--- config.mk ---
export PLATFORM = asap7
export DESIGN_NAME = io_port_ctrl
export DESIGN_NICKNAME = d
export VERILOG_FILES = /design/src/rtl/io_port_pkg.sv /design/src/rtl/io_debounce.sv /design/src/rtl/io_port_ctrl.sv
export SDC_FILE = /design/constraint.sdc
export NUM_CORES = 1
export LEC_CHECK = 0
export ABC_AREA = 1
export BUFFER_PORTS_ARGS = -buffer_cell BUFx2_ASAP7_75t_R
export CAP_MARGIN = 20
export CORE_MARGIN = 1
export CORE_UTILIZATION = 60
export CORNER = TC
export CTS_CLUSTER_SIZE = 28
export DETAILED_ROUTE_END_ITERATION = 7
export PLACE_DENSITY_LB_ADDON = 0.05
export SYNTH_ARGS = -nofsm -noshare
export SYNTH_HDL_FRONTEND = slang
export SYNTH_SLANG_ARGS = --single-unit
--- constraint.sdc ---
# times in ps, capacitances in fF
create_clock -name clock -period 360 [get_ports clock]
set_input_delay 54 -clock clock [delete_from_list [all_inputs] [get_ports clock]]
set_output_delay 54 -clock clock [all_outputs]
set_load 5 [all_outputs]
--- src/rtl/io_port_pkg.sv ---
// io_port_pkg: address map and debounce state encoding shared by the I/O port controller.
package io_port_pkg;
  localparam logic [3:0] ADDR_INP0   = 4'd0;
  localparam logic [3:0] ADDR_INP1   = 4'd1;
  localparam logic [3:0] ADDR_INP2   = 4'd2;
  localparam logic [3:0] ADDR_INP3   = 4'd3;
  localparam logic [3:0] ADDR_OTP0   = 4'd4;
  localparam logic [3:0] ADDR_OTP1   = 4'd5;
  localparam logic [3:0] ADDR_OTP2   = 4'd6;
  localparam logic [3:0] ADDR_OTP3   = 4'd7;
  localparam logic [3:0] ADDR_STATUS = 4'd8;
  localparam logic [3:0] ADDR_MASK   = 4'd9;
  typedef enum logic {IDLE, COUNT} deb_state_e;
endpackage

--- src/rtl/io_debounce.sv ---
// io_debounce: 2-flop synchroniser plus stability counter that commits a new input word.
module io_debounce
  import io_port_pkg::*;
#(
  parameter int DW         = 32,
  parameter int DEB_CYCLES = 16,
  parameter int CNT_W      = 5
) (
  input  logic          clock,
  input  logic          resetn,
  input  logic [DW-1:0] raw_i,
  output logic [DW-1:0] value_o,
  output logic          commit_o
);
  localparam logic [CNT_W-1:0] LAST = CNT_W'(DEB_CYCLES - 1);
  logic [DW-1:0] meta_q, sync_q, prev_q, value_q, value_d;
  logic [CNT_W-1:0] cnt_q, cnt_d;
  deb_state_e state_q, state_d;
  logic commit;
  always_ff @(posedge clock or negedge resetn) begin
    if (!resetn) begin
      meta_q  <= '0;
      sync_q  <= '0;
      prev_q  <= '0;
      value_q <= '0;
      cnt_q   <= '0;
      state_q <= IDLE;
    end else begin
      meta_q  <= raw_i;
      sync_q  <= meta_q;
      prev_q  <= sync_q;
      value_q <= value_d;
      cnt_q   <= cnt_d;
      state_q <= state_d;
    end
  end
  // prev_q holds last cycle's synced word, so a mismatch in COUNT means the candidate moved
  always_comb begin
    state_d = state_q;
    cnt_d   = cnt_q;
    value_d = value_q;
    commit  = 1'b0;
    if (state_q == IDLE) begin
      state_d = (sync_q != value_q) ? COUNT : IDLE;
      cnt_d   = (sync_q != value_q) ? CNT_W'(1) : '0;
    end else if (sync_q == value_q) begin
      state_d = IDLE;
      cnt_d   = '0;
    end else if (sync_q != prev_q) begin
      cnt_d = CNT_W'(1);
    end else if (cnt_q == LAST) begin
      state_d = IDLE;
      cnt_d   = '0;
      value_d = sync_q;
      commit  = 1'b1;
    end else begin
      cnt_d = cnt_q + CNT_W'(1);
    end
  end
  assign value_o  = value_q;
  assign commit_o = commit;
endmodule

--- src/rtl/io_port_ctrl.sv ---
// io_port_ctrl: memory-mapped input/output ports with debounced inputs, sticky change flags and maskable irq.
module io_port_ctrl
  import io_port_pkg::*;
#(
  parameter int DW         = 32,
  parameter int DEB_CYCLES = 16,
  parameter int CNT_W      = 5
) (
  input  logic          clock,
  input  logic          resetn,
  input  logic          io_sel,
  input  logic          io_we,
  input  logic [3:0]    io_addr,
  input  logic [DW-1:0] io_wdata,
  output logic [DW-1:0] io_rdata,
  output logic          io_rvalid,
  input  logic [DW-1:0] inp0,
  input  logic [DW-1:0] inp1,
  input  logic [DW-1:0] inp2,
  input  logic [DW-1:0] inp3,
  output logic [DW-1:0] otp0,
  output logic [DW-1:0] otp1,
  output logic [DW-1:0] otp2,
  output logic [DW-1:0] otp3,
  output logic          irq
);
  logic [DW-1:0] inp_raw [4];
  logic [DW-1:0] inp_val [4];
  logic [DW-1:0] otp_q [4];
  logic [DW-1:0] otp_d [4];
  logic [DW-1:0] rdata_q, rdata_d, rmux;
  logic [3:0] commit, chg_q, chg_d, mask_q, mask_d;
  logic rvalid_q, irq_q, wr, rd;
  assign inp_raw = '{inp0, inp1, inp2, inp3};
  for (genvar i = 0; i < 4; i++) begin : g_deb
    io_debounce #(.DW(DW), .DEB_CYCLES(DEB_CYCLES), .CNT_W(CNT_W)) u_deb (
      .clock   (clock),
      .resetn  (resetn),
      .raw_i   (inp_raw[i]),
      .value_o (inp_val[i]),
      .commit_o(commit[i])
    );
  end
  assign wr = io_sel & io_we;
  assign rd = io_sel & ~io_we;
  // a commit landing on the same edge as a W1C keeps its flag set
  always_comb begin
    otp_d = otp_q;
    if (wr && io_addr[3:2] == ADDR_OTP0[3:2]) otp_d[io_addr[1:0]] = io_wdata;
    mask_d  = (wr && io_addr == ADDR_MASK) ? io_wdata[3:0] : mask_q;
    chg_d   = (chg_q & ~((wr && io_addr == ADDR_STATUS) ? io_wdata[3:0] : 4'h0)) | commit;
    rmux    = (io_addr[3:2] == ADDR_INP0[3:2]) ? inp_val[io_addr[1:0]] :
              (io_addr[3:2] == ADDR_OTP0[3:2]) ? otp_q[io_addr[1:0]] :
              (io_addr == ADDR_STATUS)         ? DW'(chg_q) :
              (io_addr == ADDR_MASK)           ? DW'(mask_q) : '0;
    rdata_d = rd ? rmux : rdata_q;
  end
  always_ff @(posedge clock or negedge resetn) begin
    if (!resetn) begin
      otp_q    <= '{default: '0};
      mask_q   <= '0;
      chg_q    <= '0;
      rdata_q  <= '0;
      rvalid_q <= 1'b0;
      irq_q    <= 1'b0;
    end else begin
      otp_q    <= otp_d;
      mask_q   <= mask_d;
      chg_q    <= chg_d;
      rdata_q  <= rdata_d;
      rvalid_q <= rd;
      irq_q    <= |(chg_q & mask_q);
    end
  end
  assign io_rdata  = rdata_q;
  assign io_rvalid = rvalid_q;
  assign irq       = irq_q;
  assign otp0      = otp_q[0];
  assign otp1      = otp_q[1];
  assign otp2      = otp_q[2];
  assign otp3      = otp_q[3];
endmodule

==> out/summary.txt, run 1 <==
Place WS - 31.0 ps
Hpwl dp - 7.91 mm
Largest net degree at the start of global routing - 57
Min Tclk post-route - 340 ps
Reg2Reg Setup Slack - 20 ps
Arr. time, crit path - 415 ps
Post-synth cell types - 32
Worst-margin pin slew - 250 ps
CP max stage delay - 73 ps
Vias - 32,700
Vias per cell - 6.75
DRT Wirelength - 11.2 mm
Leakage - 391 nW
1st-iter DRT viols - 754
GPL Wtd Cong - 0.597
I/O Buffers - 329
First-pass GRT wire length - 16.9 mm
Sequential cell area fraction in the yosys report - 0.542
Core area - 811 sq um
RR Startpoint - g_deb[0].u_deb.cnt_q[0]$_DFF_PN0_
Ranking of synthesized cells by area - DFFASRHQNx1 54%, XOR2x2 7.1%, NOR2x1 5.6%
Clock sinks - 706
Hold Crit Depth - 3
Crit Path Class - register to register
TNS Setup - 0 ps
Ant. Diodes - 0
Final ANT Viol Nets - 0
Crit-path most repeated cell - AND3x1
Fin. max-slew vios - 0
Power per standard cell area - 8170 nW/um^2
Min-delay worst type - input port to register
Tot Pwr - 0.00494 W
RSZ-0062 raised after global routing - false
Worst Skew - 12.1 ps
Fin nets - 4,719
Cell family with most CP delay - simple AND/OR/NAND/NOR gates
Cts bufs inserted - 39
# resized after CTS - 0
Synth top area share - 0.542
Layout area overhead - 22.5%
Post-synthesis cell count - 3,052
Fraction of layout cells with a size suffix above 1 - 0.301
Syn_area_per_cell - 0.162 sq um
CP max FO - 16
Worst Setup End Kind - register
Final setup margin - 19.7 ps
Rel. slew slack - 0.218
Synth warnings - 1
Routed WL per cell - 2.31 microns
# rows - 105
Status - complete, no violations
Die area - 942 sq um
Reg2reg path depth - 8
Boundary Pins - 330
Vias in the first global route - 30,200
Final setup viols - 0
CTS clk-pin slew, worst paths - 20 ps
Clock Latency Late Sink - 100 ps
Root buf cell - BUFx8
WP buf/inv - 2
Startpoint types - register
Total Routing Usage GR - 0.144
CTS tree - built
# DRC - 0
Peak VDD IR - 3960 uV
Drt first pass iters - 4
Slowest CP cell - DFFASRHQNx1
MaxCap Viol Count - 0
Clock tree buffer depth - 3
FF-to-FF End - g_deb[0].u_deb.value_o[8]$_DFFE_PN0P_
H-Tree Depth - 2
Number of setup buffers added after CTS - 0
Total gr overflow - 0
Hold-fix buffers at CTS - 465
Starting Density - 0.609
Final hold violations - 0
Yosys top cell by area - DFFASRHQNx1
Register bit total from synthesis - 706
Period utilization - 0.945
Hold path endpoint - otp1[0]$_DFFE_PN0P_
Overall die width - 30.7 microns
Die Ht - 30.7 microns
CP Data Required Time - 435 ps
Crit path cell chain - NOR2x1 > AND3x1 > AND3x1 > INVx1 > NOR3x2 > BUFx6f > NAND3x1 > NAND2x1
Hold_sp - io_wdata[0]
Fmax - 2.94 GHz
Mapped Area - 494 sq um
-- worst max path at each step --
| stage | start | endpoint | slack (ps) | cells past startpoint |
|---|---|---|---|---|
| 5_1_grt | g_deb[0].u_deb.cnt_q[0]$_DFF_PN0_ | g_deb[0].u_deb.value_o[8]$_DFFE_PN0P_ | 10 | 8 |
| 2_1_floorplan | g_deb[1].u_deb.sync_q[27]$_DFF_PN0_ | g_deb[1].u_deb.value_o[10]$_DFFE_PN0P_ | 64 | 9 |
| 4_1_cts | g_deb[0].u_deb.cnt_q[0]$_DFF_PN0_ | g_deb[0].u_deb.value_o[8]$_DFFE_PN0P_ | 21 | 8 |
| 3_5_place_dp | g_deb[0].u_deb.cnt_q[0]$_DFF_PN0_ | g_deb[0].u_deb.value_o[8]$_DFFE_PN0P_ | 31 | 8 |
| 6_report | g_deb[0].u_deb.cnt_q[0]$_DFF_PN0_ | g_deb[0].u_deb.value_o[8]$_DFFE_PN0P_ | 20 | 8 |
| 3_3_place_gp | g_deb[0].u_deb.cnt_q[0]$_DFF_PN0_ | g_deb[0].u_deb.value_o[8]$_DFFE_PN0P_ | 32 | 8 |
-- metal layers --
metal  GRT usage  up-vias  routed length, microns
M7             0        -                       2
M6             0        2                       2
M5        0.0305        8                     387
M4        0.0418      309                    1520
M3         0.295     2406                    5570
M2         0.342    18300                    3710
M1             -    11600                       -
-- tightest hold or removal path, cell delays in order --
cell    delay [ps]
BUFx2           15
BUFx2           24
AO21x1          23
-- kinds of logic after synthesis --
kind of cell / count (synthesis) / synth area share
simple gates: 792 / 0.165
other cells: 1 / 0.0000885
xor+xnor: 318 / 0.103
flops: 706 / 0.542
compound gates: 530 / 0.117
buf+inv: 705 / 0.0733
-- final cells by class --
type                            count  area, sq um
Sequential cell                   706          268
Fill cell                        4032          206
Multi-Input combinational cell   1640          190
Timing Repair Buffer              870         67.4
Tie cell                          706         30.9
Inverter                          588         25.9
Clock buffer                       54         14.4
Tap cell                          263         7.67
Clock inverter                     13         1.34
-- placed cells by master, fill, tap and decap left out, drive strengths merged, types with 84 or more instances in the layout --
cell / n
INV: 600
DFFASRHQN: 706
OA21: 84
OAI21: 140
TIEHI: 706
NAND2: 264
NAND3: 137
XNOR2: 100
NOR2: 314
BUF: 924
AO22: 129
AO21: 164
XOR2: 218
-- synth_stat cells --
cell         number
AND2x2           30
AND3x1           15
AND4x1           12
AO21x1          164
AO221x1           1
AO22x1          129
AOI21x1           8
AOI22x1           4
BUFx2            63
BUFx3            29
BUFx4             1
BUFx4f           12
BUFx5             1
BUFx6f           11
DFFASRHQNx1     706
INVx1           584
INVx3             1
INVx4             3
NAND2x1         260
NAND2x2           4
NAND3x1         135
NAND3x2           2
NOR2x1          314
NOR3x1            8
NOR3x2            4
OA21x2           84
OAI21x1         140
OR3x1             8
TIEHIx1           1
XNOR2x1           7
XNOR2x2          93
XOR2x2          218
-- registers in the layout, indices dropped and copies added, names as in the netlist --
name	cells
chg_q	4
io_rvalid	1
g_deb.u_deb.meta_q	128
g_deb.u_deb.prev_q	128
otp3	32
g_deb.u_deb.sync_q	128
otp0	32
io_rdata	32
g_deb.u_deb.cnt_q	20
otp2	32
g_deb.u_deb.state_q	4
irq	1
mask_q	4
g_deb.u_deb.value_o	128
otp1	32
-- through the flow --
step / area [sq um] / hold slack, ps / util / std cells
floorplan: 525 / 32.8 / - / 3757
global placement: 556 / 46.7 / 0.685 / 4308
detailed placement: 556 / 46.9 / 0.685 / 4308
CTS: 605 / 0.0173 / 0.746 / 4840
global route: 605 / 0.263 / 0.746 / 4840
finish: 605 / 3.84 / 0.746 / 4840
-- report_power, final --
group | switching, W | total, W | internal, W
sequential | 0.000141 | 0.00212 | 0.00198
combinational | 0.000666 | 0.00116 | 0.000492
clock | 0.000813 | 0.00167 | 0.000853
(Power assumes the default switching activity.)
==> run 2, diff against run 1 <==
HOLD_SLACK_MARGIN = 6.0   (was default)
==> out/summary.txt, run 2 (same netlist as run 1, synthesis figures left out) <==
Status - complete, no violations
H-Tree Depth - 2
Most common cell after layout, fill and taps aside - BUFx2
Vias - 33,300
Area of the multi-input gates - 190 sq um
Worst Skew - 10.5 ps
Arr. time, crit path - 419 ps
Boundary Pins - 330
DRT Wirelength - 11.5 mm
Final setup margin - 15.0 ps
Crit-path most repeated cell - AND3x1
Worst Setup End Kind - register
Filler instances - 3,948
Hold_sp - inp2[9]
1st-iter DRT viols - 807
Worst-margin pin slew - 119 ps
Fraction of layout cells with a size suffix above 1 - 0.316
Final ANT Viol Nets - 0
Clock Latency Late Sink - 99 ps
Commonest cells after routing, fill and taps aside - 898 x BUFx2, 706 x DFFASRHQNx1, 706 x TIEHIx1
Clock sinks - 706
Startpoint types - register
Power per standard cell area - 8110 nW/um^2
Die Ht - 30.7 microns
Hold Crit Depth - 4
Cts bufs inserted - 39
Leakage - 398 nW
Sequential share of power - 0.427
Layout area overhead - 24.0%
Min Tclk post-route - 345 ps
Slowest CP cell - DFFASRHQNx1
Place WS - 31.0 ps
Vias in the first global route - 30,700
Die area - 942 sq um
CP max stage delay - 72 ps
Root buf cell - BUFx8
Fin nets - 4,821
Reg2reg path depth - 8
CP max FO - 16
Rel. slew slack - 0.629
GPL Wtd Cong - 0.597
CTS clk-pin slew, worst paths - 20 ps
Number of setup buffers added after CTS - 0
Reg2Reg Setup Slack - 15 ps
Peak VDD IR - 3940 uV
# rows - 105
Drt first pass iters - 4
MaxCap Viol Count - 0
Vias per cell - 6.73
Ant. Diodes - 0
Period utilization - 0.958
FF+latch area - 268 sq um
Final hold violations - 0
Largest net degree at the start of global routing - 62
First-pass GRT wire length - 17.3 mm
Switch Pwr - 0.00163 W
CP Data Required Time - 434 ps
Worst Hold Slack - 11.3 ps
# DRC - 0
Fin. max-slew vios - 0
Crit Path Class - register to register
Fmax - 2.90 GHz
CTS tree - built
Routed WL per cell - 2.32 microns
TNS Setup - 0 ps
Hold path endpoint - g_deb[2].u_deb.meta_q[9]$_DFF_PN0_
RSZ-0062 raised after global routing - false
Clock tree buffer depth - 3
Overall die width - 30.7 microns
Net Sw Frac - 0.328
Pint - 0.00334 W
Starting Density - 0.609
Total gr overflow - 0
Crit path cell chain - NOR2x1 > AND3x1 > AND3x1 > INVx1 > NOR3x2 > BUFx6f > NAND3x1 > NAND2x1
Core area - 811 sq um
Comb power frac - 0.237
Final setup viols - 0
Power share of the clock group - 0.336
Hpwl dp - 7.91 mm
Min-delay worst type - input port to register
RR Startpoint - g_deb[0].u_deb.cnt_q[0]$_DFF_PN0_
I/O Buffers - 329
FF-to-FF End - g_deb[0].u_deb.value_o[8]$_DFFE_PN0P_
Total Routing Usage GR - 0.147
run 2: cell types whose count changed in the layout (fill, tap and decap cells not counted), sizes merged:
cell  change
BUF     +102
run 2: layout make-up:
class / instances / share of cell area
flip-flops and latches: 706 / 0.437
multi-input cells: 1640 / 0.310
repair buffers: 972 / 0.122
tie cells: 706 / 0.0504
inverters: 588 / 0.0422
clock buffers: 54 / 0.0235
well taps: 263 / 0.0125
clock inverters: 13 / 0.00219
run 2: worst max-delay path by stage:
stage	startpoint	end	slack, ps	cells past startpoint
final	g_deb[0].u_deb.cnt_q[0]$_DFF_PN0_	g_deb[0].u_deb.value_o[8]$_DFFE_PN0P_	15	8
after global routing	g_deb[0].u_deb.cnt_q[0]$_DFF_PN0_	g_deb[0].u_deb.value_o[8]$_DFFE_PN0P_	7	8
after CTS	g_deb[0].u_deb.cnt_q[0]$_DFF_PN0_	g_deb[0].u_deb.value_o[8]$_DFFE_PN0P_	21	8
after detailed placement	g_deb[0].u_deb.cnt_q[0]$_DFF_PN0_	g_deb[0].u_deb.value_o[8]$_DFFE_PN0P_	31	8
after global placement	g_deb[0].u_deb.cnt_q[0]$_DFF_PN0_	g_deb[0].u_deb.value_o[8]$_DFFE_PN0P_	32	8
after floorplan	g_deb[1].u_deb.sync_q[27]$_DFF_PN0_	g_deb[1].u_deb.value_o[10]$_DFFE_PN0P_	64	9
run 2: repair_timing:
item | 4_1_cts | 5_1_grt
hold buffers | 566 | 1
setup endpoints to repair | 0 | 0
endpoints found under the hold margin | 325 | 1
run 2: critical path, delay by kind of cell, from the launching register on:
family	cells	cell delay, ps
DFF	1	72
buffers and inverters	2	63
and+or+nand+nor	6	171
run 2: power groups by stage:
stage / combinational [W] / sequential [W] / clock [W]
global placement: 0.00105 / 0.00216 / 0
global route: 0.00123 / 0.00213 / 0.00173
floorplan: 0.000765 / 0.00214 / 0
CTS: 0.00116 / 0.00212 / 0.00167
finish: 0.00118 / 0.00212 / 0.00167
detailed placement: 0.00106 / 0.00216 / 0
run 2: per-stage QoR:
stage / util / instance area (sq um) / power (W) / instances
5_1_grt: 0.756 / 613 / 0.00509 / 4942
4_1_cts: 0.755 / 613 / 0.00495 / 4941
6_report: 0.756 / 613 / 0.00497 / 4942
3_3_place_gp: 0.685 / 556 / 0.00321 / 4308
2_1_floorplan: - / 525 / 0.00290 / 3757
3_5_place_dp: 0.685 / 556 / 0.00322 / 4308
run 2: routing by layer:
layer,GRT usage,part of all wire,vias up,wire length (microns)
M1,-,-,11800,-
M2,0.348,0.33,18600,3760
M3,0.306,0.50,2510,5750
M4,0.0428,0.14,306,1560
M5,0.0308,0.034,6,395
M6,0,0.00078,0,9
M7,0,0,-,0
==> run 3, diff against run 2 <==
CORE_UTILIZATION = 56   (was 60)
SETUP_SLACK_MARGIN = 2.0   (was default)
==> out/summary.txt, run 3 (same netlist as run 1, synthesis figures left out) <==
Status - finished, violations left
Failing checks - slew limit
Most common cell after layout, fill and taps aside - BUFx2
Clock tree buffer depth - 3
Period utilization - 0.929
Stages on worst setup path - 9
Final ANT Viol Nets - 0
Fin nets - 4,827
Final core occ - 0.704
CP Data Required Time - 446 ps
I/O Buffers - 329
Place WS - 35.1 ps
Filler instances - 4,461
Peak VDD IR - 5230 uV
Die area - 1010 sq um
WP buf/inv - 1
1st-iter DRT viols - 785
Worst setup startpoint - g_deb[2].u_deb.sync_q[20]$_DFF_PN0_
Clock Latency Late Sink - 99 ps
Vias per cell - 6.59
Crit Path Class - register to register
Final setup viols - 0
Hpwl dp - 7.72 mm
Drt first pass iters - 4
Fraction of layout cells with a size suffix above 1 - 0.317
Worst Hold Slack - 12.7 ps
Arr. time, crit path - 420 ps
Final hold violations - 0
Worst Skew - 12.9 ps
Cell family with most CP delay - simple AND/OR/NAND/NOR gates
Cts bufs inserted - 39
CTS tree - built
FF-to-FF End - g_deb[2].u_deb.value_o[15]$_DFFE_PN0P_
Min-delay worst type - input port to register
M3 WL post-DR - 5.64 mm
Vias in the first global route - 30,100
Layout area overhead - 24.3%
Highest Signal Layer - M6
H-Tree Depth - 2
Startpoint types - register
Overall die width - 31.7 microns
Starting Density - 0.566
RSZ-0062 raised after global routing - false
CP max stage delay - 79 ps
Dpl cell area - 555 sq um
Clock sinks - 706
MaxCap Viol Count - 0
Power per standard cell area - 8130 nW/um^2
M2 WL - 3.88 mm
Crit path cell chain - XOR2x2 > NOR2x1 > NAND2x1 > NOR2x1 > NAND2x1 > NOR3x2 > BUFx6f > NAND3x1 > NAND2x1
RR Startpoint - g_deb[2].u_deb.sync_q[20]$_DFF_PN0_
# rows - 109
Final non-filler cell area - 614 sq um
Number of setup buffers added after CTS - 0
Fmax - 2.99 GHz
First-pass GRT wire length - 16.9 mm
CP Capture Point - g_deb[2].u_deb.value_o[15]$_DFFE_PN0P_
Worst Setup End Kind - register
Routed WL per cell - 2.27 microns
CTS clk-pin slew, worst paths - 18 ps
Vias - 32,700
Final setup margin - 25.6 ps
Reg2Reg Setup Slack - 26 ps
Worst-margin pin slew - 372 ps
Leakage - 399 nW
TNS Setup - 0 ps
Ant. Diodes - 0
CP max FO - 16
Total gr overflow - 0
# DRC - 0
DRT Wirelength - 11.3 mm
Root buf cell - BUFx8
Hold-fix buffers at CTS - 589
Fin. max-slew vios - 53
Total Routing Usage GR - 0.134
Largest net degree at the start of global routing - 134
# resized after CTS - 0
Rel. slew slack - -0.162
Slowest CP cell - DFFASRHQNx1
Die Ht - 31.7 microns
Boundary Pins - 330
Commonest cells after routing, fill and taps aside - 926 x BUFx2, 706 x DFFASRHQNx1, 706 x TIEHIx1
Min Tclk post-route - 334 ps
GPL Wtd Cong - 0.575
Routed M4 length - 1.36 mm
Reg2reg path depth - 9
Crit-path most repeated cell - NAND2x1
Core area - 872 sq um
## run 3: cell type report
type	instances	area, sq um	area share
clock buffers	56	14.6	0.0237
repair buffers	978	75.7	0.123
clock inverters	14	1.27	0.00207
well taps	273	7.96	0.0130
inverters	588	25.9	0.0421
flip-flops and latches	706	268	0.436
tie cells	706	30.9	0.0503
multi-input cells	1640	190	0.310
## run 3: where the power goes
part           internal, W  switching (W)  leakage [nW]
logic             0.000512       0.000670           253
clock network     0.000864       0.000827          24.1
registers          0.00198       0.000140           122
## run 3: per-stage QoR
step	cells	total power (W)
2_1_floorplan	3757	0.00290
3_3_place_gp	4300	0.00321
3_5_place_dp	4300	0.00321
4_1_cts	4959	0.00498
5_1_grt	4961	0.00512
6_report	4961	0.00499
## run 3: metal layers
metal | vias up | global-route usage
M7 | - | 0
M5 | 8 | 0.0269
M2 | 18500 | 0.314
M1 | 11800 | -
M6 | 0 | 0
M3 | 2074 | 0.278
M4 | 290 | 0.0429
## run 3: worst min-delay path by stage
stage,start,to,slack (ps),cells past startpoint
final,inp3[4],g_deb[3].u_deb.meta_q[4]$_DFF_PN0_,13,4
after global routing,inp3[4],g_deb[3].u_deb.meta_q[4]$_DFF_PN0_,7,4
after CTS,io_wdata[11],otp0[11]$_DFFE_PN0P_,6,4
after detailed placement,g_deb[0].u_deb.meta_q[9]$_DFF_PN0_,g_deb[0].u_deb.sync_q[9]$_DFF_PN0_,47,1
after global placement,g_deb[3].u_deb.meta_q[9]$_DFF_PN0_,g_deb[3].u_deb.sync_q[9]$_DFF_PN0_,47,1
after floorplan,resetn,chg_q[0]$_DFF_PN0_,33,0
## run 3: worst reg2reg max path: cells and delay by family, from the launching register on
kind | cells | stage delay (ps)
AND/OR/NAND/NOR | 7 | 160
flip-flops | 1 | 79
XOR/XNOR | 1 | 45
buffers and inverters | 1 | 42
